`config.mk`:
```
export PLATFORM = asap7
export DESIGN_NAME = tlp_reg_responder
export DESIGN_NICKNAME = d
export VERILOG_FILES = /design/src/rtl/tlp_reg_responder.sv
export SDC_FILE = /design/constraint.sdc
export NUM_CORES = 1
export LEC_CHECK = 0
export ABC_AREA = 1
export CORE_MARGIN = 2
export CORE_UTILIZATION = 58
export CORNER = WC
export CTS_CLUSTER_DIAMETER = 15
export DETAILED_ROUTE_END_ITERATION = 12
export DONT_BUFFER_PORTS = 1
export PLACE_DENSITY_LB_ADDON = 0.3
export SKIP_LAST_GASP = 1
export SLEW_MARGIN = 5
export SYNTH_ARGS = -nofsm -noshare
export SYNTH_HDL_FRONTEND = slang
export SYNTH_SLANG_ARGS = --single-unit
export TNS_END_PERCENT = 5
```
`constraint.sdc`:
```
# times in ps, capacitances in fF
create_clock -name pcieClk_in -period 455 [get_ports pcieClk_in]
set_input_delay 91 -clock pcieClk_in [delete_from_list [all_inputs] [get_ports pcieClk_in]]
set_output_delay 91 -clock pcieClk_in [all_outputs]
set_load 2 [all_outputs]
```
`src/rtl/tlp_reg_responder.sv`:
```
`default_nettype none
// ============================================================================
// Module      : tlp_reg_responder (with tlp_xcvr_pkg)
// Description : Target-side TLP responder on the 64-bit Avalon-ST pipes.
//               It decodes single-DW 3DW MWr32/MRd32 requests hitting BAR0.
//               It maintains a small 32-bit register file. Every accepted
//               read gets a CplD on the tx pipe. All other TLPs are drained
//               to EOP with no side effects.
// Ports       : pcieClk_in/pcieRst_in   clock, sync active-high reset
//               cfgBusDev_in            bus/device number (completer ID)
//               rxData_in/rxSOP_in/rxEOP_in/rxValid_in/rxReady_out
//                                        Host->FPGA request pipe
//               txData_out/txSOP_out/txEOP_out/txValid_out/txReady_in
//                                        FPGA->Host completion pipe
// Revision    : 1.0 - initial release
// ============================================================================

package tlp_xcvr_pkg;
  // 8-bit bus number plus 5-bit device number.
  typedef logic [12:0] BusID;

  typedef enum logic [2:0] {
    SOP_NONE = 3'd0,
    SOP_BAR0 = 3'd1,
    SOP_BAR1 = 3'd2,
    SOP_BAR2 = 3'd3,
    SOP_BAR3 = 3'd4,
    SOP_BAR4 = 3'd5,
    SOP_BAR5 = 3'd6
  } SopBar;
endpackage

module tlp_reg_responder #(
  parameter int NUM_REGS = 16
) (
  input  logic                      pcieClk_in,
  input  logic                      pcieRst_in,
  input  tlp_xcvr_pkg::BusID        cfgBusDev_in,
  input  logic [63:0]               rxData_in,
  input  tlp_xcvr_pkg::SopBar       rxSOP_in,
  input  logic                      rxEOP_in,
  input  logic                      rxValid_in,
  output logic                      rxReady_out,
  output logic [63:0]               txData_out,
  output logic                      txSOP_out,
  output logic                      txEOP_out,
  output logic                      txValid_out,
  input  logic                      txReady_in
);

  localparam int          IDX_W       = $clog2(NUM_REGS);
  localparam logic [7:0]  C_FMT_MWR32 = 8'h40;
  localparam logic [7:0]  C_FMT_MRD32 = 8'h00;
  localparam logic [31:0] C_CPL_DW0   = 32'h4A00_0001;

  typedef enum logic [2:0] {
    IDLE  = 3'd0,
    HDR1  = 3'd1,
    WDATA = 3'd2,
    DRAIN = 3'd3,
    CPL0  = 3'd4,
    CPL1  = 3'd5,
    CPL2  = 3'd6
  } StateT;

  StateT             r_state;
  StateT             w_nextState;

  logic              r_rxReady;
  logic [63:0]       r_txData;
  logic              r_txSop;
  logic              r_txEop;
  logic              r_txValid;

  logic [7:0]        r_fmtType;
  logic [15:0]       r_reqId;
  logic [7:0]        r_tag;
  logic [3:0]        r_firstBe;
  logic [6:0]        r_addr;
  logic [31:0]       r_rdData;
  logic [31:0]       r_regs [NUM_REGS];

  logic              w_rxFire;
  logic              w_txFire;
  logic              w_isSop;
  logic              w_hdrAccept;
  logic              w_isRead;
  logic              w_rdLatch;
  logic              w_regWe;
  logic [IDX_W-1:0]  w_hdrIdx;
  logic [IDX_W-1:0]  w_wrIdx;
  logic [31:0]       w_wrData;
  logic [31:0]       w_cplDw1;
  logic [31:0]       w_cplDw2;
  logic              w_unusedRx;

  assign rxReady_out = r_rxReady;
  assign txData_out  = r_txData;
  assign txSOP_out   = r_txSop;
  assign txEOP_out   = r_txEop;
  assign txValid_out = r_txValid;

  assign w_rxFire    = rxValid_in && r_rxReady;
  assign w_txFire    = r_txValid && txReady_in;
  assign w_isSop     = (rxSOP_in != tlp_xcvr_pkg::SOP_NONE);
  assign w_hdrAccept = ((rxData_in[31:24] == C_FMT_MWR32) || (rxData_in[31:24] == C_FMT_MRD32))
                       && (rxData_in[9:0] == 10'd1)
                       && (rxSOP_in == tlp_xcvr_pkg::SOP_BAR0);
  assign w_isRead    = (r_fmtType == C_FMT_MRD32);
  assign w_hdrIdx    = rxData_in[IDX_W+1:2];

  // Status is always successful, BCM clear, byte count fixed at one DW.
  assign w_cplDw1    = {cfgBusDev_in, 3'b000, 3'b000, 1'b0, 12'd4};
  assign w_cplDw2    = {r_reqId, r_tag, 1'b0, r_addr};

  // Header fields not needed for decode (reserved bits, upper address).
  assign w_unusedRx  = ^rxData_in;

  // --------------------------------------------------------------------------
  // Next-state and write-strobe decode
  // --------------------------------------------------------------------------
  always_comb begin
    w_nextState = r_state;
    w_rdLatch   = 1'b0;
    w_regWe     = 1'b0;
    w_wrIdx     = w_hdrIdx;
    w_wrData    = rxData_in[63:32];
    case (r_state)
      IDLE: begin
        if (w_rxFire && w_isSop) begin
          if (rxEOP_in)         w_nextState = IDLE;
          else if (w_hdrAccept) w_nextState = HDR1;
          else                  w_nextState = DRAIN;
        end
      end
      HDR1: begin
        if (w_rxFire) begin
          if (w_isRead) begin
            w_rdLatch   = 1'b1;
            w_nextState = CPL0;
          end else if (rxData_in[2]) begin
            // Data sits in the upper DW of the address beat.
            w_regWe     = 1'b1;
            w_nextState = IDLE;
          end else if (rxEOP_in) begin
            // 3-beat write truncated after the header: discard.
            w_nextState = IDLE;
          end else begin
            w_nextState = WDATA;
          end
        end
      end
      WDATA: begin
        if (w_rxFire) begin
          w_regWe     = 1'b1;
          w_wrIdx     = r_addr[IDX_W+1:2];
          w_wrData    = rxData_in[31:0];
          w_nextState = rxEOP_in ? IDLE : DRAIN;
        end
      end
      DRAIN: begin
        if (w_rxFire && rxEOP_in) w_nextState = IDLE;
      end
      CPL0: begin
        if (w_txFire) w_nextState = CPL1;
      end
      CPL1: begin
        if (w_txFire) w_nextState = r_addr[2] ? IDLE : CPL2;
      end
      CPL2: begin
        if (w_txFire) w_nextState = IDLE;
      end
      default: w_nextState = IDLE;
    endcase
  end

  always_ff @(posedge pcieClk_in) begin
    if (pcieRst_in) r_state <= IDLE;
    else            r_state <= w_nextState;
  end

  // --------------------------------------------------------------------------
  // Datapath: header capture, register file, completion beats
  // --------------------------------------------------------------------------
  always_ff @(posedge pcieClk_in) begin
    if (pcieRst_in) begin
      r_rxReady <= 1'b0;
      r_txData  <= '0;
      r_txSop   <= 1'b0;
      r_txEop   <= 1'b0;
      r_txValid <= 1'b0;
      r_fmtType <= '0;
      r_reqId   <= '0;
      r_tag     <= '0;
      r_firstBe <= '0;
      r_addr    <= '0;
      r_rdData  <= '0;
      for (int i = 0; i < NUM_REGS; i++) r_regs[i] <= '0;
    end else begin
      // Ready follows the next state so rx is closed in the same cycle a
      // completion becomes pending.
      r_rxReady <= !((w_nextState == CPL0) || (w_nextState == CPL1) ||
                     (w_nextState == CPL2));

      if ((r_state == IDLE) && w_rxFire && w_isSop) begin
        r_fmtType <= rxData_in[31:24];
        r_reqId   <= rxData_in[63:48];
        r_tag     <= rxData_in[47:40];
        r_firstBe <= rxData_in[35:32];
      end

      if ((r_state == HDR1) && w_rxFire) r_addr <= rxData_in[6:0];

      // Snapshot so later writes cannot disturb an in-flight completion.
      if (w_rdLatch) r_rdData <= r_regs[w_hdrIdx];

      if (w_regWe) begin
        for (int b = 0; b < 4; b++) begin
          if (r_firstBe[b]) r_regs[w_wrIdx][8*b +: 8] <= w_wrData[8*b +: 8];
        end
      end

      if (w_rdLatch) begin
        r_txValid <= 1'b1;
        r_txSop   <= 1'b1;
        r_txEop   <= 1'b0;
        r_txData  <= {w_cplDw1, C_CPL_DW0};
      end else if (w_txFire) begin
        case (r_state)
          CPL0: begin
            r_txSop <= 1'b0;
            if (r_addr[2]) begin
              r_txData <= {r_rdData, w_cplDw2};
              r_txEop  <= 1'b1;
            end else begin
              r_txData <= {32'h0, w_cplDw2};
              r_txEop  <= 1'b0;
            end
          end
          CPL1: begin
            if (r_addr[2]) begin
              r_txValid <= 1'b0;
              r_txEop   <= 1'b0;
              r_txData  <= '0;
            end else begin
              r_txData  <= {32'h0, r_rdData};
              r_txEop   <= 1'b1;
            end
          end
          default: begin
            r_txValid <= 1'b0;
            r_txSop   <= 1'b0;
            r_txEop   <= 1'b0;
            r_txData  <= '0;
          end
        endcase
      end
    end
  end

endmodule
`default_nettype wire

```
`asap7_excerpts/config.mk`:
```
# Some lines of asap7/config.mk
# A value set with ?= is a default, which the design's own settings replace.
export DONT_USE_CELLS          = *x1p*_ASAP7* *xp*_ASAP7*
export DONT_USE_CELLS          += SDF* ICG*
export MIN_ROUTING_LAYER       ?= M2
export MIN_CLK_ROUTING_LAYER   ?= M4
export MAX_ROUTING_LAYER       ?= M7
```
`asap7_excerpts/tech.lef`:
```
# Some lines of asap7/lef/asap7_tech_1x_201209.lef
LAYER M2
  TYPE ROUTING ;
  DIRECTION HORIZONTAL ;
  WIDTH 0.018 ;
  PITCH 0.045 0.036 ;
END M2
LAYER M3
  TYPE ROUTING ;
  DIRECTION VERTICAL ;
  PITCH 0.036 ;
  WIDTH 0.018 ;
END M3
LAYER M4
  TYPE ROUTING ;
  DIRECTION HORIZONTAL ;
  PITCH 0.048 ;
  WIDTH 0.024 ;
END M4
LAYER M5
  TYPE ROUTING ;
  DIRECTION VERTICAL ;
  PITCH 0.048 ;
  WIDTH 0.024 ;
END M5
LAYER M6
  TYPE ROUTING ;
  DIRECTION HORIZONTAL ;
  PITCH 0.064 ;
  WIDTH 0.032 ;
END M6
LAYER M7
  TYPE ROUTING ;
  DIRECTION VERTICAL ;
  PITCH 0.064 ;
  WIDTH 0.032 ;
  TYPE ROUTING ;
  DIRECTION VERTICAL ;
END M7
# Some lines of asap7/lef/asap7sc7p5t_28_R_1x_220121a.lef
SITE asap7sc7p5t
  CLASS CORE ;
  SIZE 0.054 BY 0.270 ;
END asap7sc7p5t
```
`asap7_excerpts/setRC.tcl`:
```
# Some lines of asap7/setRC.tcl
# kohm/um and fF/um, for estimates until the routed wires are extracted.
set_layer_rc -layer M2 -resistance 4.62311E-02 -capacitance 1.84542E-01
set_layer_rc -layer M3 -resistance 3.63251E-02 -capacitance 1.53955E-01
set_layer_rc -layer M4 -resistance 2.03083E-02 -capacitance 1.89434E-01
set_layer_rc -layer M5 -resistance 1.93005E-02 -capacitance 1.71593E-01
set_layer_rc -layer M6 -resistance 1.18619E-02 -capacitance 1.76146E-01
set_layer_rc -layer M7 -resistance 1.25311E-02 -capacitance 1.47030E-01
set_wire_rc -signal -resistance 3.23151E-02 -capacitance 1.73323E-01
set_wire_rc -clock -resistance 5.13971E-02 -capacitance 1.44549E-01
```
`asap7_excerpts/cells.lib`:
```
/* Parts of the Liberty data used for synthesis and timing (excerpt, values as in the source).
   Cells: for some kinds of gate, the type with the most instances after synthesis of the first run.
   Some cells of the worst setup path after layout of the first run are included. Delay tables are
   given for some arcs of that path, cut to the rows and columns near its slews and loads. All files
   have the units and conditions of the first. Everything else is left out. */
/* asap7/lib/NLDM/asap7sc7p5t_AO_RVT_SS_nldm_211120.lib.gz */
library (asap7sc7p5t_AO_RVT_SS_nldm_211120) {
  delay_model : table_lookup;
  capacitive_load_unit (1,ff);
  leakage_power_unit : "1pW";
  time_unit : "1ps";
  voltage_unit : "1V";
  input_threshold_pct_fall : 50;
  input_threshold_pct_rise : 50;
  nom_temperature : 100;
  nom_voltage : 0.63;
  output_threshold_pct_fall : 50;
  output_threshold_pct_rise : 50;
  slew_lower_threshold_pct_fall : 10;
  slew_lower_threshold_pct_rise : 10;
  slew_upper_threshold_pct_fall : 90;
  slew_upper_threshold_pct_rise : 90;
  operating_conditions (PVT_0P63V_100C) {
    process : 1;
    temperature : 100;
    voltage : 0.63;
  }
  cell (AO21x1_ASAP7_75t_R) {
    area : 0.08748;
    leakage_power () {
      value : 1595.57;
    }
    pin (Y) {
      direction : output;
      function : "(A1 * A2) + (B)";
    }
    pin (A1) {
      direction : input;
      capacitance : 0.514506;
    }
    pin (A2) {
      direction : input;
      capacitance : 0.528252;
    }
    pin (B) {
      direction : input;
      capacitance : 0.529141;
    }
  }
}
/* asap7/lib/NLDM/asap7sc7p5t_INVBUF_RVT_SS_nldm_220122.lib.gz */
library (asap7sc7p5t_INVBUF_RVT_SS_nldm_211120) {
  lu_table_template (delay_template_7x7_x1) {
    variable_1 : input_net_transition;
    variable_2 : total_output_net_capacitance;
  }
  cell (BUFx6f_ASAP7_75t_R) {
    area : 0.1458;
    pin (Y) {
      direction : output;
      function : "A";
      timing () {
        related_pin : "A";
        timing_sense : positive_unate;
        timing_type : combinational;
        cell_fall (delay_template_7x7_x1) {
          index_1 ("10, 20, 40, 80");
          index_2 ("2.88, 5.76, 11.52");
          values ( \
            "25.3251, 28.6431, 34.2268", \
            "28.8082, 32.1925, 37.8381", \
            "35.6888, 39.0962, 44.7122", \
            "45.8207, 49.4843, 55.4354" \
          );
        }
      }
    }
    pin (A) {
      direction : input;
      capacitance : 1.11924;
    }
  }
}
/* asap7/lib/NLDM/asap7sc7p5t_OA_RVT_SS_nldm_211120.lib.gz */
library (asap7sc7p5t_OA_RVT_SS_nldm_211120) {
  lu_table_template (delay_template_7x7_x1) {
    variable_1 : input_net_transition;
    variable_2 : total_output_net_capacitance;
  }
  cell (OAI21x1_ASAP7_75t_R) {
    area : 0.11664;
    leakage_power () {
      value : 1909.21;
    }
    pin (Y) {
      direction : output;
      function : "(!A1 * !A2) + (!B)";
      timing () {
        related_pin : "A1";
        timing_sense : negative_unate;
        timing_type : combinational;
        cell_fall (delay_template_7x7_x1) {
          index_1 ("40, 80, 160");
          index_2 ("1.44, 2.88, 5.76");
          values ( \
            "22.0894, 29.4123, 42.3568", \
            "28.4098, 37.3755, 52.2025", \
            "37.0388, 48.958, 67.7813" \
          );
        }
      }
    }
    pin (A1) {
      direction : input;
      capacitance : 1.02824;
    }
    pin (A2) {
      direction : input;
      capacitance : 0.874367;
    }
    pin (B) {
      direction : input;
      capacitance : 1.16756;
    }
  }
}
/* asap7/lib/NLDM/asap7sc7p5t_SEQ_RVT_SS_nldm_220123.lib */
library (asap7sc7p5t_SEQ_RVT_SS_nldm_220123) {
  lu_table_template (delay_template_7x7) {
    variable_1 : input_net_transition;
    variable_2 : total_output_net_capacitance;
  }
  cell (DFFHQNx1_ASAP7_75t_R) {
    area : 0.2916;
    leakage_power () {
      value : 3148.24;
    }
    pin (QN) {
      direction : output;
      function : "IQN";
    }
    pin (CLK) {
      direction : input;
      capacitance : 0.446638;
    }
    pin (D) {
      direction : input;
      capacitance : 0.524726;
    }
    ff (IQN,IQNN) {
      clocked_on : "CLK";
      next_state : "!D";
    }
  }
  cell (DFFHQNx2_ASAP7_75t_R) {
    area : 0.30618;
    pin (QN) {
      direction : output;
      function : "IQN";
      timing () {
        related_pin : "CLK";
        timing_sense : non_unate;
        timing_type : rising_edge;
        cell_fall (delay_template_7x7) {
          index_1 ("20, 40");
          index_2 ("1.44, 2.88, 5.76");
          values ( \
            "92.9976, 102.521, 117.31", \
            "99.9071, 109.42, 124.205" \
          );
        }
      }
    }
    pin (CLK) {
      direction : input;
      capacitance : 0.44817;
    }
    pin (D) {
      direction : input;
      capacitance : 0.52508;
    }
    ff (IQN,IQNN) {
      clocked_on : "CLK";
      next_state : "!D";
    }
  }
}
/* asap7/lib/NLDM/asap7sc7p5t_SIMPLE_RVT_SS_nldm_211120.lib.gz */
library (asap7sc7p5t_SIMPLE_RVT_SS_nldm_211120) {
  lu_table_template (delay_template_7x7_x1) {
    variable_1 : input_net_transition;
    variable_2 : total_output_net_capacitance;
  }
  cell (NAND3x2_ASAP7_75t_R) {
    area : 0.2916;
    pin (Y) {
      direction : output;
      function : "(!A) + (!B) + (!C)";
      timing () {
        related_pin : "B";
        timing_sense : negative_unate;
        timing_type : combinational;
        cell_rise (delay_template_7x7_x1) {
          index_1 ("10, 20");
          index_2 ("2.88, 5.76");
          values ( \
            "24.7408, 34.3078", \
            "28.1018, 37.749" \
          );
        }
      }
    }
    pin (A) {
      direction : input;
      capacitance : 2.46724;
    }
    pin (B) {
      direction : input;
      capacitance : 2.40927;
    }
    pin (C) {
      direction : input;
      capacitance : 2.20627;
    }
  }
  cell (NOR2x2_ASAP7_75t_R) {
    area : 0.1458;
    pin (Y) {
      direction : output;
      function : "(!A * !B)";
      timing () {
        related_pin : "B";
        timing_sense : negative_unate;
        timing_type : combinational;
        cell_fall (delay_template_7x7_x1) {
          index_1 ("40, 80, 160");
          index_2 ("2.88, 5.76, 11.52");
          values ( \
            "25.9905, 34.0992, 48.1849", \
            "35.3628, 46.5631, 63.4651", \
            "48.7032, 64.3616, 87.7314" \
          );
        }
      }
    }
    pin (A) {
      direction : input;
      capacitance : 1.81013;
    }
    pin (B) {
      direction : input;
      capacitance : 1.92722;
    }
  }
}
```
== Yosys cells after proc, flatten, opt, wreduce, memory -nomap -nowiden ==
Memory sizes are Yosys's and may differ from the RTL's. A register that Yosys moved wholly into a read port is not among the register bits.
Index checks and enable logic that the tools add are counted.

* Flip-flop bits (word level): 114
* RAM bits: 512
* Bits of input ports: 85
* Output and inout bits: 68
* Logic and storage cells: 113
* Memories: 1

{| class="wikitable"
|+ Memory list
! memory !! depth !! bits a word !! read ports !! clocked after Yosys merged registers in !! write ports !! line !! source
|-
| r_regs || 16 || 32 || 1 || 1 || 16 || 81 || <nowiki>logic [31:0] r_regs [NUM_REGS];</nowiki>
|}

* Eq/ne operators: 15
* Muxes and demuxes: 63
* Reduce and logical (&&, ||, !) cells: 22

{| class="wikitable"
|+ Operator list
! operator !! number
|-
| $mux 64 || 3
|-
| $mux 32 || 4
|-
| $pmux 64 s2 || 1
|-
| $mux 1 || 33
|-
| $reduce_or 32->1 || 1
|-
| $mux 3 || 9
|-
| $pmux 3 s7 || 1
|-
| $eq 3x3->1 const B || 6
|-
| $logic_not 8->1 || 2
|-
| $mux 4 || 4
|-
| $eq 10x1->1 const B || 1
|-
| $mux 2 || 5
|-
| $logic_and 1x1->1 || 9
|-
| $eq 8x7->1 const B || 1
|-
| $eq 3x1->1 const B || 2
|-
| $eq 3x2->1 const B || 2
|-
| $pmux 1 s2 || 3
|-
| $ne 2x2->1 const B || 2
|-
| $logic_not 3->1 || 1
|-
| $logic_or 1x1->1 || 3
|-
| $ne 3x3->1 const B || 1
|-
| $reduce_and 3->1 || 1
|-
| $reduce_bool 3->1 || 1
|-
| $reduce_and 2->1 || 1
|-
| 3 further kinds || 3
|}

== Logic depth before layout (Yosys ltp) ==
Gate-level depths: netlist of the first run.

* Word-level depth: 12
* Mapped depth: 12
* Depth with buffers taken out: 9

== Worst setup path before layout of the first run ==
Ideal clock, no wire load.

* Kind: reg-to-reg
* From: register r_state[1]
* To: memory r_regs[0][20]
* Library setup time: 29.8 ps
* Data arrival time: 479.4 ps
* Required time: 425.2 ps
* Slack: -54.2 ps
* Cell stages (with the launch flop): 11
* Buffers on the path: 3
* Clock period less this slack: 509.2 ps
* Path through: DFFHQNx1 INVx3 NAND3x2 NOR2x2 INVx4 BUFx3 AO21x1 BUFx12f BUFx3 NAND3x1 OAI21x1

{| class="wikitable"
|+ RTL lines
! element !! line !! source
|-
| start: declaration || 66 || <nowiki>StateT r_state;</nowiki>
|-
| start signal: assignment || 179 || <nowiki>else r_state <= w_nextState;</nowiki>
|-
| end: declaration || 81 ||
|}

== Cells and area after synthesis of the first run, for the excerpt's cell types ==
{| class="wikitable"
|+ Instances and area
! cell !! number !! area of all instances (µm²)
|-
| DFFHQNx1 || 658 || 191.873
|-
| OAI21x1 || 587 || 68.468
|-
| AO21x1 || 442 || 38.666
|-
| NAND3x2 || 140 || 40.824
|-
| NOR2x2 || 26 || 3.791
|-
| BUFx6f || 24 || 3.499
|-
| other types (35) || 1735 || 201.291
|-
| all cells || 3612 || 548.412
|}

== Cell delays on the worst setup path of the routed design of the first run ==
Extracted parasitics: loads include the wires, and delays are computed at the effective capacitance, not at the whole load.

* Kind: reg-to-reg
* Launch clock arrival: 139.5 ps

{| class="wikitable"
|+ Arcs
! cell !! timing arc !! transitions !! wire delay to the input (ps) !! input slew (ps) !! fanout !! load capacitance (fF) !! arc delay (ps)
|-
| DFFHQNx2 || CLK to QN || rise to fall || 0.0 || 23.3 || 2 || 3.24 || 105.4
|-
| BUFx6f || A to Y || fall to fall || 0.2 || 51.1 || 4 || 5.56 || 41.5
|-
| BUFx6f || A to Y || fall to fall || 0.5 || 18.1 || 1 || 2.50 || 27.6
|-
| NAND3x2 || B to Y || fall to rise || 0.3 || 11.5 || 4 || 4.43 || 30.2
|-
| OAI21x1 || A1 to Y || rise to fall || 0.7 || 50.5 || 1 || 1.83 || 25.8
|-
| NAND2x2 || A to Y || fall to rise || 0.1 || 41.7 || 4 || 8.26 || 50.5
|-
| NOR2x2 || B to Y || rise to fall || 0.4 || 73.3 || 4 || 8.46 || 51.4
|-
| NAND2x2 || A to Y || fall to rise || 1.9 || 62.9 || 4 || 9.27 || 61.1
|-
| OAI21x1 || A2 to Y || rise to fall || 1.7 || 85.4 || 1 || 1.22 || 28.7
|-
| BUFx6f || A to Y || fall to fall || 0.1 || 32.6 || 8 || 10.02 || 38.8
|-
| OAI21x1 || A2 to Y || fall to rise || 4.0 || 29.9 || 1 || 0.90 || 22.2
|}

* Data arrival time: 632.6 ps
* Required time: 562.0 ps
* Slack: -70.6 ps

==> results of run 1 <==
==> layout make-up <==
cell class                 instances  share of cell area
timing repair buffer             537               0.112
clock buffer                      63              0.0267
multi-input combinational       2397               0.510
inverter                         171              0.0136
sequential                       658               0.323
tap                              283              0.0139
clock inverter                     4            0.000565
==> cells in the mapped netlist, drive strengths merged <==
cell type,instances
AOI22,15
BUF,388
NOR2,73
DFFHQN,658
AND2,143
AO221,32
OA211,39
AOI221,4
NAND3,521
OAI22,2
AND4,3
AO21,442
AO32,18
OR3,53
OA22,32
AND3,44
AOI21,186
OR2,2
OAI21,587
NAND2,152
OA21,19
OR5,1
INV,171
OR4,3
AO22,24
==> sequential cells by signal, summed over array words and instances, names as in the netlist <==
register	flops
r_firstBe	4
txEOP_out	1
r_reqId	16
txSOP_out	1
rxReady_out	1
r_fmtType	8
txData_out	64
r_tag	8
r_state	3
r_addr	7
r_regs	512
r_rdData	32
txValid_out	1
==> cell families after synthesis <==
kind of cell	after synthesis	share of synthesized area
flops	658	0.350
buf+inv	559	0.102
compound gates	1400	0.279
simple gates	995	0.268
==> power by group through the flow <==
stage,clock (mW),sequential [mW],combinational [mW]
global placement,0,1.41,0.338
finish,1.04,1.37,0.389
CTS,1.04,1.37,0.366
global route,1.08,1.37,0.398
detailed placement,0,1.41,0.341
floorplan,0,1.41,0.310
==> stage by stage <==
stage                      util  setup WS, ps  total power, mW
final                     0.634         -70.6             2.80
after global routing      0.634         -76.7             2.85
after CTS                 0.631         -53.7             2.78
after detailed placement  0.597         -64.8             1.75
after global placement    0.597         -59.7             1.75
after floorplan               -         -38.3             1.72
==> per-layer routing <==
metal	vias up	share of wire	track usage
M7	-	0.00064	0.000787
M6	2	0.00042	0
M5	12	0.026	0.0239
M4	261	0.16	0.0536
M3	3029	0.48	0.277
M2	20456	0.33	0.313
M1	12803	-	-
==> what timing repair did <==
item	in CTS	in global routing
endpoints found under the setup margin	647	649
hold buffers	65	6
endpoints found under the hold margin	82	6
setup buffers	28	5
pin swaps	42	21
cloned	8	1
==> path summary, 6_finish.rpt <==
check	endpoint	cells past startpoint	slack, ps
max reg2reg	r_regs[10][3]$_SDFFCE_PN0P_	10	-71
min reg2reg	r_regs[4][3]$_SDFFCE_PN0P_	1	74
max	r_regs[10][3]$_SDFFCE_PN0P_	10	-71
min	r_firstBe[2]$_SDFFE_PP0P_	2	8
==> impl_metrics.toml, run 1 <==
[finish]
ff_latch_area_sq_um = 192
fin_nets = 3888
layout.cells.non_filler = 4113
area_growth_pct = 8.27
layout_commonest_cell = "DFFHQNx1"
multi_input_area_sq_um = 303
diodes = 0
fillers = 4139
drive_gt1_frac = 0.288
final_cell_mix = "DFFHQNx1, OAI21x1, AO21x1, NAND3x1, BUFx6f"
final_area_sq_um = 594

[timing]
tightest_slew_ps = 208
slew_viol_final = 0
rsz0062_at_grt = "yes"
fin_tns_setup_ps = -30766
worst_hold_slack_ps = 8.33
setup-violations-final = 645
hold_violations = 0
relSlewSlack = 0.350
fin_crit_ps = 526
clock.fmax_mhz = 1900
skew_ps = 14.5
min_period_over_period = 1.16
fin_ws_ps = -70.6

[yosys]
synth_top_area_share = 0.350
syn_nets = 3697
yosys_register_bits = 658
yosysUniqueCellTypes = 41
synth.avg_cell_area_sq_um = 0.152
synth_area_leaders = "DFFHQNx1, OAI21x1, NAND3x1, NAND3x2, AO21x1"
netlist_instances = 3612
ys_seq_area_frac = 0.350
yosysTopAreaCell = "DFFHQNx1"
yosysWarnings = 1
synth.cell_area_sq_um = 548

[clocking]
clock_sinks = 658
root_buffer = "BUFx8"
clk_latency_ps = 140
clk_pin_slew_worst_paths_ps = 24
clock_path_buffers = 3
cts_tree = "built"
htree_levels = 2
cts_buffers = 38

[worst_setup_path]
path_class = "reg2reg"
arrival_ps = 633
crit_fanout = 8
end_kind = "flop"
critPathBufInv = 3
required_ps = 562
critPathSlowestCell = "DFFHQNx2"
path_delay_family = "simple AND/OR/NAND/NOR gates"
r2r-start = "r_state[0]$_SDFF_PP0_"
start_kind = "flop"
crit_chain = "BUFx6f -> BUFx6f -> NAND3x2 -> OAI21x1 -> NAND2x2 -> NOR2x2 -> NAND2x2 -> OAI21x1 -> BUFx6f -> OAI21x1"
cp-startpoint = "r_state[0]$_SDFF_PP0_"
max_stage_delay_ps = 105

[detailed_routing]
viasPerCell = 8.89
vias = 36563
drc_errors = 0
drt-m2-wl_mm = 4.66
wire_per_inst_um = 3.44
dr_wl_m4_mm = 2.25
postRouteAntennaNets = 0
wl_mm = 14.2
drt_iter0_markers = 865
wl_m3_mm = 6.86
first_pass_iters = 7

[placed_design]
dp_cells = 3930
place_area_sq_um = 559
portBuffers = 0
dpl.hpwl_mm = 9.95
routabilityCongestion = 0.617

[global_route]
grt_overflow = 0
grt_start_max_net_pins = 243
grt_pass1_wl_mm = 20.4
grt_pass1_vias = 32054
gr-usage-all-layers = 0.137

[floorplan]
die_width_um = 34.7
row_count = 113
die-height_um = 34.7
core_area_sq_um = 936
start_util = 0.586
ioPinCount = 153
die_area_sq_mm = 0.00121

[power]
p_leak_nw = 7800
power.switching_uw = 718
peakVddDrop_mv = 3.33
p_clk_frac = 0.372
p_int_mw = 2.07
combPwrFrac = 0.139
pwr-share-seq = 0.489
switching_share = 0.257
p_per_area_mw_per_mm2 = 4710

[worst_hold_path]
hp-class = "in2reg"
hp-start = "rxData_in[34]"

[outcome]
status = "complete, but fails checks"
violations = "negative setup slack"

[run]
max_cap_violations = 0
Power figures use the tool's default switching activity.
==> run 2, diff against run 1 <==
--- a/config.mk
+++ b/config.mk
@@ -13,6 +13,8 @@
 export DETAILED_ROUTE_END_ITERATION = 12
 export DONT_BUFFER_PORTS = 1
 export PLACE_DENSITY_LB_ADDON = 0.3
+export REMOVE_ABC_BUFFERS = 1
+export SETUP_SLACK_MARGIN = 15.0
 export SKIP_LAST_GASP = 1
 export SLEW_MARGIN = 5
 export SYNTH_ARGS = -nofsm -noshare
==> run 2 against run 1 <==
Compared with the run above: the run ends with max-slew violations, negative setup slack unresolved; largest cell class unchanged; register-to-register slack better by 2 ps; clock-buffer cell count down 1; clock skew up 0.39 ps; fmax up 0.36%; non-clock buffer count down 65; flip-flop and latch count unchanged; sequential share of layout area up 0.65 points; worst hold slack worse by 6.7 ps; total power down 0.75%; highest routed layer is now M6; critical path depth unchanged; worst setup slack better by 1.9 ps; critical endpoint is now r_regs[13][22]$_SDFFCE_PN0P_.
==> impl_metrics.toml, run 2 (synthesis gave the netlist of run 1 again) <==
[placed_design]
routabilityCongestion = 0.594
dpl.hpwl_mm = 9.43
portBuffers = 0

[finish]
utilization = 0.622
final_cell_mix = "DFFHQNx1, OAI21x1, AO21x1, NAND3x1, BUFx6f"
layout_commonest_cell = "DFFHQNx1"
largest_reg_flops = 512
area_growth_pct = 6.13
fin_nets = 3824
largest-register = "r_regs"
fillers = 4220
drive_gt1_frac = 0.273
diodes = 0

[worst_setup_path]
crit_fanout = 9
start_kind = "flop"
timing.rr.end = "r_regs[13][22]$_SDFFCE_PN0P_"
r2r-start = "rxReady_out$_SDFF_PP0_"
path_class = "reg2reg"
regToRegSetupSlack_ps = -69
r2r_cells = 10
arrival_ps = 630
required_ps = 561
end_kind = "flop"

[floorplan]
die_width_um = 34.7
die_area_sq_mm = 0.00121
start_util = 0.586
row_count = 113
core_area_sq_um = 936
ioPinCount = 153
die-height_um = 34.7

[detailed_routing]
postRouteAntennaNets = 0
wire_per_inst_um = 3.33
vias = 35954
drc_errors = 0
drt_iter0_markers = 761
wl_mm = 13.5
first_pass_iters = 5
viasPerCell = 8.87

[power]
p_per_area_mw_per_mm2 = 4770
peakVddDrop_mv = 3.01
power_mw = 2.78
p_leak_nw = 7400

[clocking]
clock_path_buffers = 3
cts_tree = "built"
clk_latency_ps = 138
cts_buffers = 39
root_buffer = "BUFx8"
htree_levels = 2
clock_sinks = 658
clk_pin_slew_worst_paths_ps = 27

[timing]
fin_tns_setup_ps = -32429
min_period_over_period = 1.15
rsz0062_at_grt = "yes"
fin_crit_ps = 524
hold_violations = 0
skew_ps = 14.9
slew_viol_final = 125
clock.fmax_mhz = 1910
relSlewSlack = -0.755
setup-violations-final = 646
tightest_slew_ps = 562
fin_ws_ps = -68.7

[worst_hold_path]
worstHoldEndpoint = "r_rdData[29]$_SDFFE_PP0P_"
hp-class = "in2reg"
holdPathStages = 3
hp-start = "rxData_in[4]"

[global_route]
grt_overflow = 0
grt_pass1_wl_mm = 19.7
gr-usage-all-layers = 0.131
grt_pass1_vias = 32065
grt_start_max_net_pins = 152

[outcome]
status = "complete, but fails checks"
violations = "max-slew violations, negative setup slack"

[run]
max_cap_violations = 0
[run 2: changes by cell type in the layout (fill, tap and decap cells not counted), sizes merged]
| cell | change |
|---|---|
| NAND3 | -1 |
| CKINVDC | +1 |
| INV | +5 |
| BUF | -66 |
[run 2: per-layer routing]
layer	GRT usage	wire length [um]	up-vias
M1	-	-	12689
M2	0.303	4620	20211
M3	0.265	6560	2764
M4	0.0420	1860	284
M5	0.0278	442	6
M6	0	5	0
M7	0	0	-
[run 2: how the worst max path moves through the flow]
stage,start,end,slack [ps],depth (start not counted)
after floorplan,rxData_in[2],r_regs[0][16]$_SDFFCE_PN0P_,-2876,7
after global placement,rxData_in[2],r_regs[8][27]$_SDFFCE_PN0P_,-152,10
after detailed placement,rxData_in[2],r_regs[8][26]$_SDFFCE_PN0P_,-165,10
after CTS,r_state[0]$_SDFF_PP0_,r_regs[9][20]$_SDFFCE_PN0P_,-52,11
after global routing,rxReady_out$_SDFF_PP0_,r_regs[9][3]$_SDFFCE_PN0P_,-78,10
final,rxReady_out$_SDFF_PP0_,r_regs[13][22]$_SDFFCE_PN0P_,-69,10
[run 2: per-stage QoR]
| step | setup WS [ps] | cells | instance area (sq um) | hold slack (ps) |
|---|---|---|---|---|
| after floorplan | -2876 | 3224 | 500 | 73.1 |
| after global placement | -152 | 3898 | 557 | 74.3 |
| after detailed placement | -165 | 3898 | 557 | 75.1 |
| after CTS | -51.7 | 4030 | 579 | 0.0429 |
| after global routing | -77.9 | 4052 | 582 | -1.69 |
| final | -68.7 | 4052 | 582 | 1.66 |
[run 2: worst max-delay path: stages (launching register included)]
cell	delay, ps
DFFHQNx1	92
INVx4	18
AND2x6	50
BUFx6f	40
NAND3x1	22
NAND2x2	47
NOR2x2	57
NAND2x2	58
OAI21x1	28
BUFx6f	40
OAI21x1	22
[run 2: power breakdown]
group | leakage, nW | switching, mW | internal [mW]
sequential | 1650 | 0.00402 | 1.36
combinational | 5410 | 0.227 | 0.140
clock | 338 | 0.485 | 0.553
[run 2: what timing repair did]
item                       CTS  global route
hold buffers                47            13
setup buffers               13             7
hold endpoints to repair    48            13
gates cloned                 1             1
setup endpoints to repair  648           650
pin swaps                   28            14
[run 2: final cells by class]
cell class	count	area, sq um	area share
clock inverter	9	0.962	0.00165
inverter	171	8.02	0.0138
clock buffer	62	15.4	0.0264
multi-input combinational	2396	301	0.517
tap	283	8.25	0.0142
timing repair inverter	1	0.0875	0.000150
sequential	658	192	0.330
timing repair buffer	472	56.4	0.0968
==> run 3, diff against run 2 <==
--- a/config.mk
+++ b/config.mk
@@ -5,7 +5,6 @@
 export SDC_FILE = /design/constraint.sdc
 export NUM_CORES = 1
 export LEC_CHECK = 0
-export ABC_AREA = 1
 export CORE_MARGIN = 2
 export CORE_UTILIZATION = 58
 export CORNER = WC
==> run 3 against run 2 <==
Compared with the run above: largest power group unchanged; area after synthesis down 13%; first-iteration DRC count up 88%; core utilization down 4.7 points; the run ends with negative setup slack unresolved; highest routed layer unchanged; critical path type unchanged; largest cell class unchanged; via count down 2.9%; final area down 20%; total power down 5.6%; worst setup slack better by 7.5 ps.
==> impl_metrics.toml, run 3 <==
[outcome]
status = "complete, but fails checks"
violations = "negative setup slack"

[placed_design]
routabilityCongestion = 0.586
portBuffers = 0
place_area_sq_um = 438
dpl.hpwl_mm = 7.68

[power]
p_leak_nw = 5990
peakVddDrop_mv = 3.32
power_mw = 2.62
p_per_area_mw_per_mm2 = 5620

[clocking]
htree_levels = 2
cts_tree = "built"
clk_latency_ps = 137
clock_path_buffers = 3
cts_buffers = 38
clk_pin_slew_worst_paths_ps = 26
clock_sinks = 658
root_buffer = "BUFx8"

[finish]
fin_nets = 3468
area_growth_pct = -2.15
fillers = 4000
ff_latch_area_sq_um = 192
largest_reg_flops = 512
utilization = 0.575
largest-register = "r_regs"
final_area_sq_um = 467
multi_input_area_sq_um = 196
layout_commonest_cell = "DFFHQNx1"
drive_gt1_frac = 0.269
diodes = 0
final_cell_mix = "DFFHQNx1, INVx1, AO32x1, OA211x2, NAND2x1"

[timing]
min_period_over_period = 1.13
tightest_slew_ps = 268
fin_crit_ps = 516
slew_viol_final = 0
relSlewSlack = 0.162
fin_ws_ps = -61.2
clock.fmax_mhz = 1940
setup-violations-final = 571
hold_violations = 0
rsz0062_at_grt = "yes"
skew_ps = 13.8

[worst_setup_path]
start_kind = "flop"
path_common_cell = "BUFx6f"
end_kind = "flop"
r2r_cells = 7
crit_fanout = 15
r2r-start = "r_state[2]$_SDFF_PP0_"
cp-startpoint = "r_state[2]$_SDFF_PP0_"
path_class = "reg2reg"
regToRegSetupSlack_ps = -61
critPathSlowestCell = "OR5x1"
max_stage_delay_ps = 98
required_ps = 562
arrival_ps = 624
crit_chain = "NAND2x1 -> OR4x1 -> BUFx6f -> OR5x1 -> NAND2x2 -> BUFx6f -> AO32x1"
timing.rr.end = "r_regs[11][20]$_SDFFCE_PN0P_"

[detailed_routing]
postRouteAntennaNets = 0
vias = 34908
first_pass_iters = 5
wl_mm = 12.6
wire_per_inst_um = 3.42
drt_iter0_markers = 1434
drc_errors = 0
viasPerCell = 9.50

[yosys]
yosysUniqueCellTypes = 32
synth_top_area_share = 0.402
synth.cell_area_sq_um = 477
ys.flop_type = "DFFHQNx1"
synth_area_leaders = "DFFHQNx1, BUFx2, AO32x1, OA211x2, INVx1"
yosysWarnings = 1
yosys-top-cells-count = "BUFx2, DFFHQNx1, INVx1"
synth.most_common_cell = "BUFx2"
netlist_instances = 3951
synth.avg_cell_area_sq_um = 0.121
yosys_register_bits = 658
yosysTopAreaCell = "DFFHQNx1"
async_flop_share = 0
ys_seq_area_frac = 0.402

[worst_hold_path]
hp-class = "in2reg"
hp-start = "cfgBusDev_in[0]"
worstHoldEndpoint = "txData_out[51]$_SDFFE_PP0P_"
holdPathStages = 4

[floorplan]
die_width_um = 32.7
start_util = 0.588
ioPinCount = 153
row_count = 105
core_area_sq_um = 811
die_area_sq_mm = 0.00107
die-height_um = 32.7

[global_route]
gr-usage-all-layers = 0.128
grt_start_max_net_pins = 201
grt_pass1_vias = 29265
grt_overflow = 0
grt_pass1_wl_mm = 17.3

[run]
max_cap_violations = 0
## run 3: changes by cell type in the layout (fill, tap and decap cells not counted), sizes merged, moves of 38 or more
cell / before / now
AOI21: 186 / 47
NOR2: 74 / 118
OA211: 39 / 288
OAI21: 587 / 8
AO32: 18 / 514
AND3: 44 / 6
NAND3: 521 / 1
BUF: 534 / 321
NAND2: 152 / 252
OA21: 19 / 133
AND2: 143 / 73
AO21: 442 / 136
INV: 180 / 617
## run 3: report_power, final
group | leakage (nW) | switching [mW] | internal (mW)
registers | 1650 | 0.00578 | 1.36
clock network | 352 | 0.464 | 0.585
logic | 3990 | 0.113 | 0.0862
total | 5990 | 0.583 | 2.03
## run 3: layer usage
metal | up-vias | wire [um] | GRT usage
M1 | 12259 | - | -
M2 | 18494 | 3840 | 0.291
M3 | 3795 | 5840 | 0.254
M4 | 329 | 2470 | 0.0557
M5 | 31 | 316 | 0.0212
M6 | 0 | 83 | 0.00478
M7 | - | 0 | 0
## run 3: layout make-up
| cell class | count | share of cell area |
|---|---|---|
| multi-input cells | 1814 | 0.419 |
| flip-flops and latches | 658 | 0.411 |
| repair buffers | 260 | 0.0605 |
| inverters | 611 | 0.0575 |
| clock buffers | 61 | 0.0345 |
| well taps | 263 | 0.0164 |
| clock inverters | 6 | 0.00100 |
## run 3: cell families after synthesis
logic type	Yosys count	share of synthesized area
flops	658	0.402
simple gates	556	0.104
xor+xnor	2	0.000672
compound gates	1241	0.301
buf+inv	1494	0.193
## run 3: worst max-delay path, delay by kind of cell (launching register included)
kind	cells	cell delay, ps
and+or+nand+nor	4	248
DFF	1	93
buffers and inverters	2	92
AOI/OAI and AO/OA	1	44
## run 3: how the worst max path moves through the flow
stage,end,slack [ps]
6_report,r_regs[11][20]$_SDFFCE_PN0P_,-61
5_1_grt,r_regs[15][24]$_SDFFCE_PN0P_,-65
4_1_cts,r_regs[15][29]$_SDFFCE_PN0P_,-58
3_5_place_dp,r_regs[15][17]$_SDFFCE_PN0P_,-159
3_3_place_gp,r_regs[15][16]$_SDFFCE_PN0P_,-176
2_1_floorplan,r_regs[0][15]$_SDFFCE_PN0P_,-1668
## run 3: stage by stage
stage / instances / hold slack, ps / setup TNS (ps) / worst slack, ps
detailed placement: 3497 / 86.7 / -79482 / -159
floorplan: 3068 / 82.1 / -936299 / -1668
CTS: 3629 / 0.268 / -19771 / -57.5
global route: 3673 / 0.124 / -25183 / -65.1
global placement: 3497 / 85.9 / -89566 / -176
finish: 3673 / 5.63 / -21500 / -61.2
## run 3: repair_timing
item / 4_1_cts / 5_1_grt
hold buffers: 63 / 12
endpoints found under the hold margin: 93 / 12
endpoints found under the setup margin: 603 / 637
cloned: 2 / 19
setup buffers: 0 / 10
pin swaps: 10 / 47
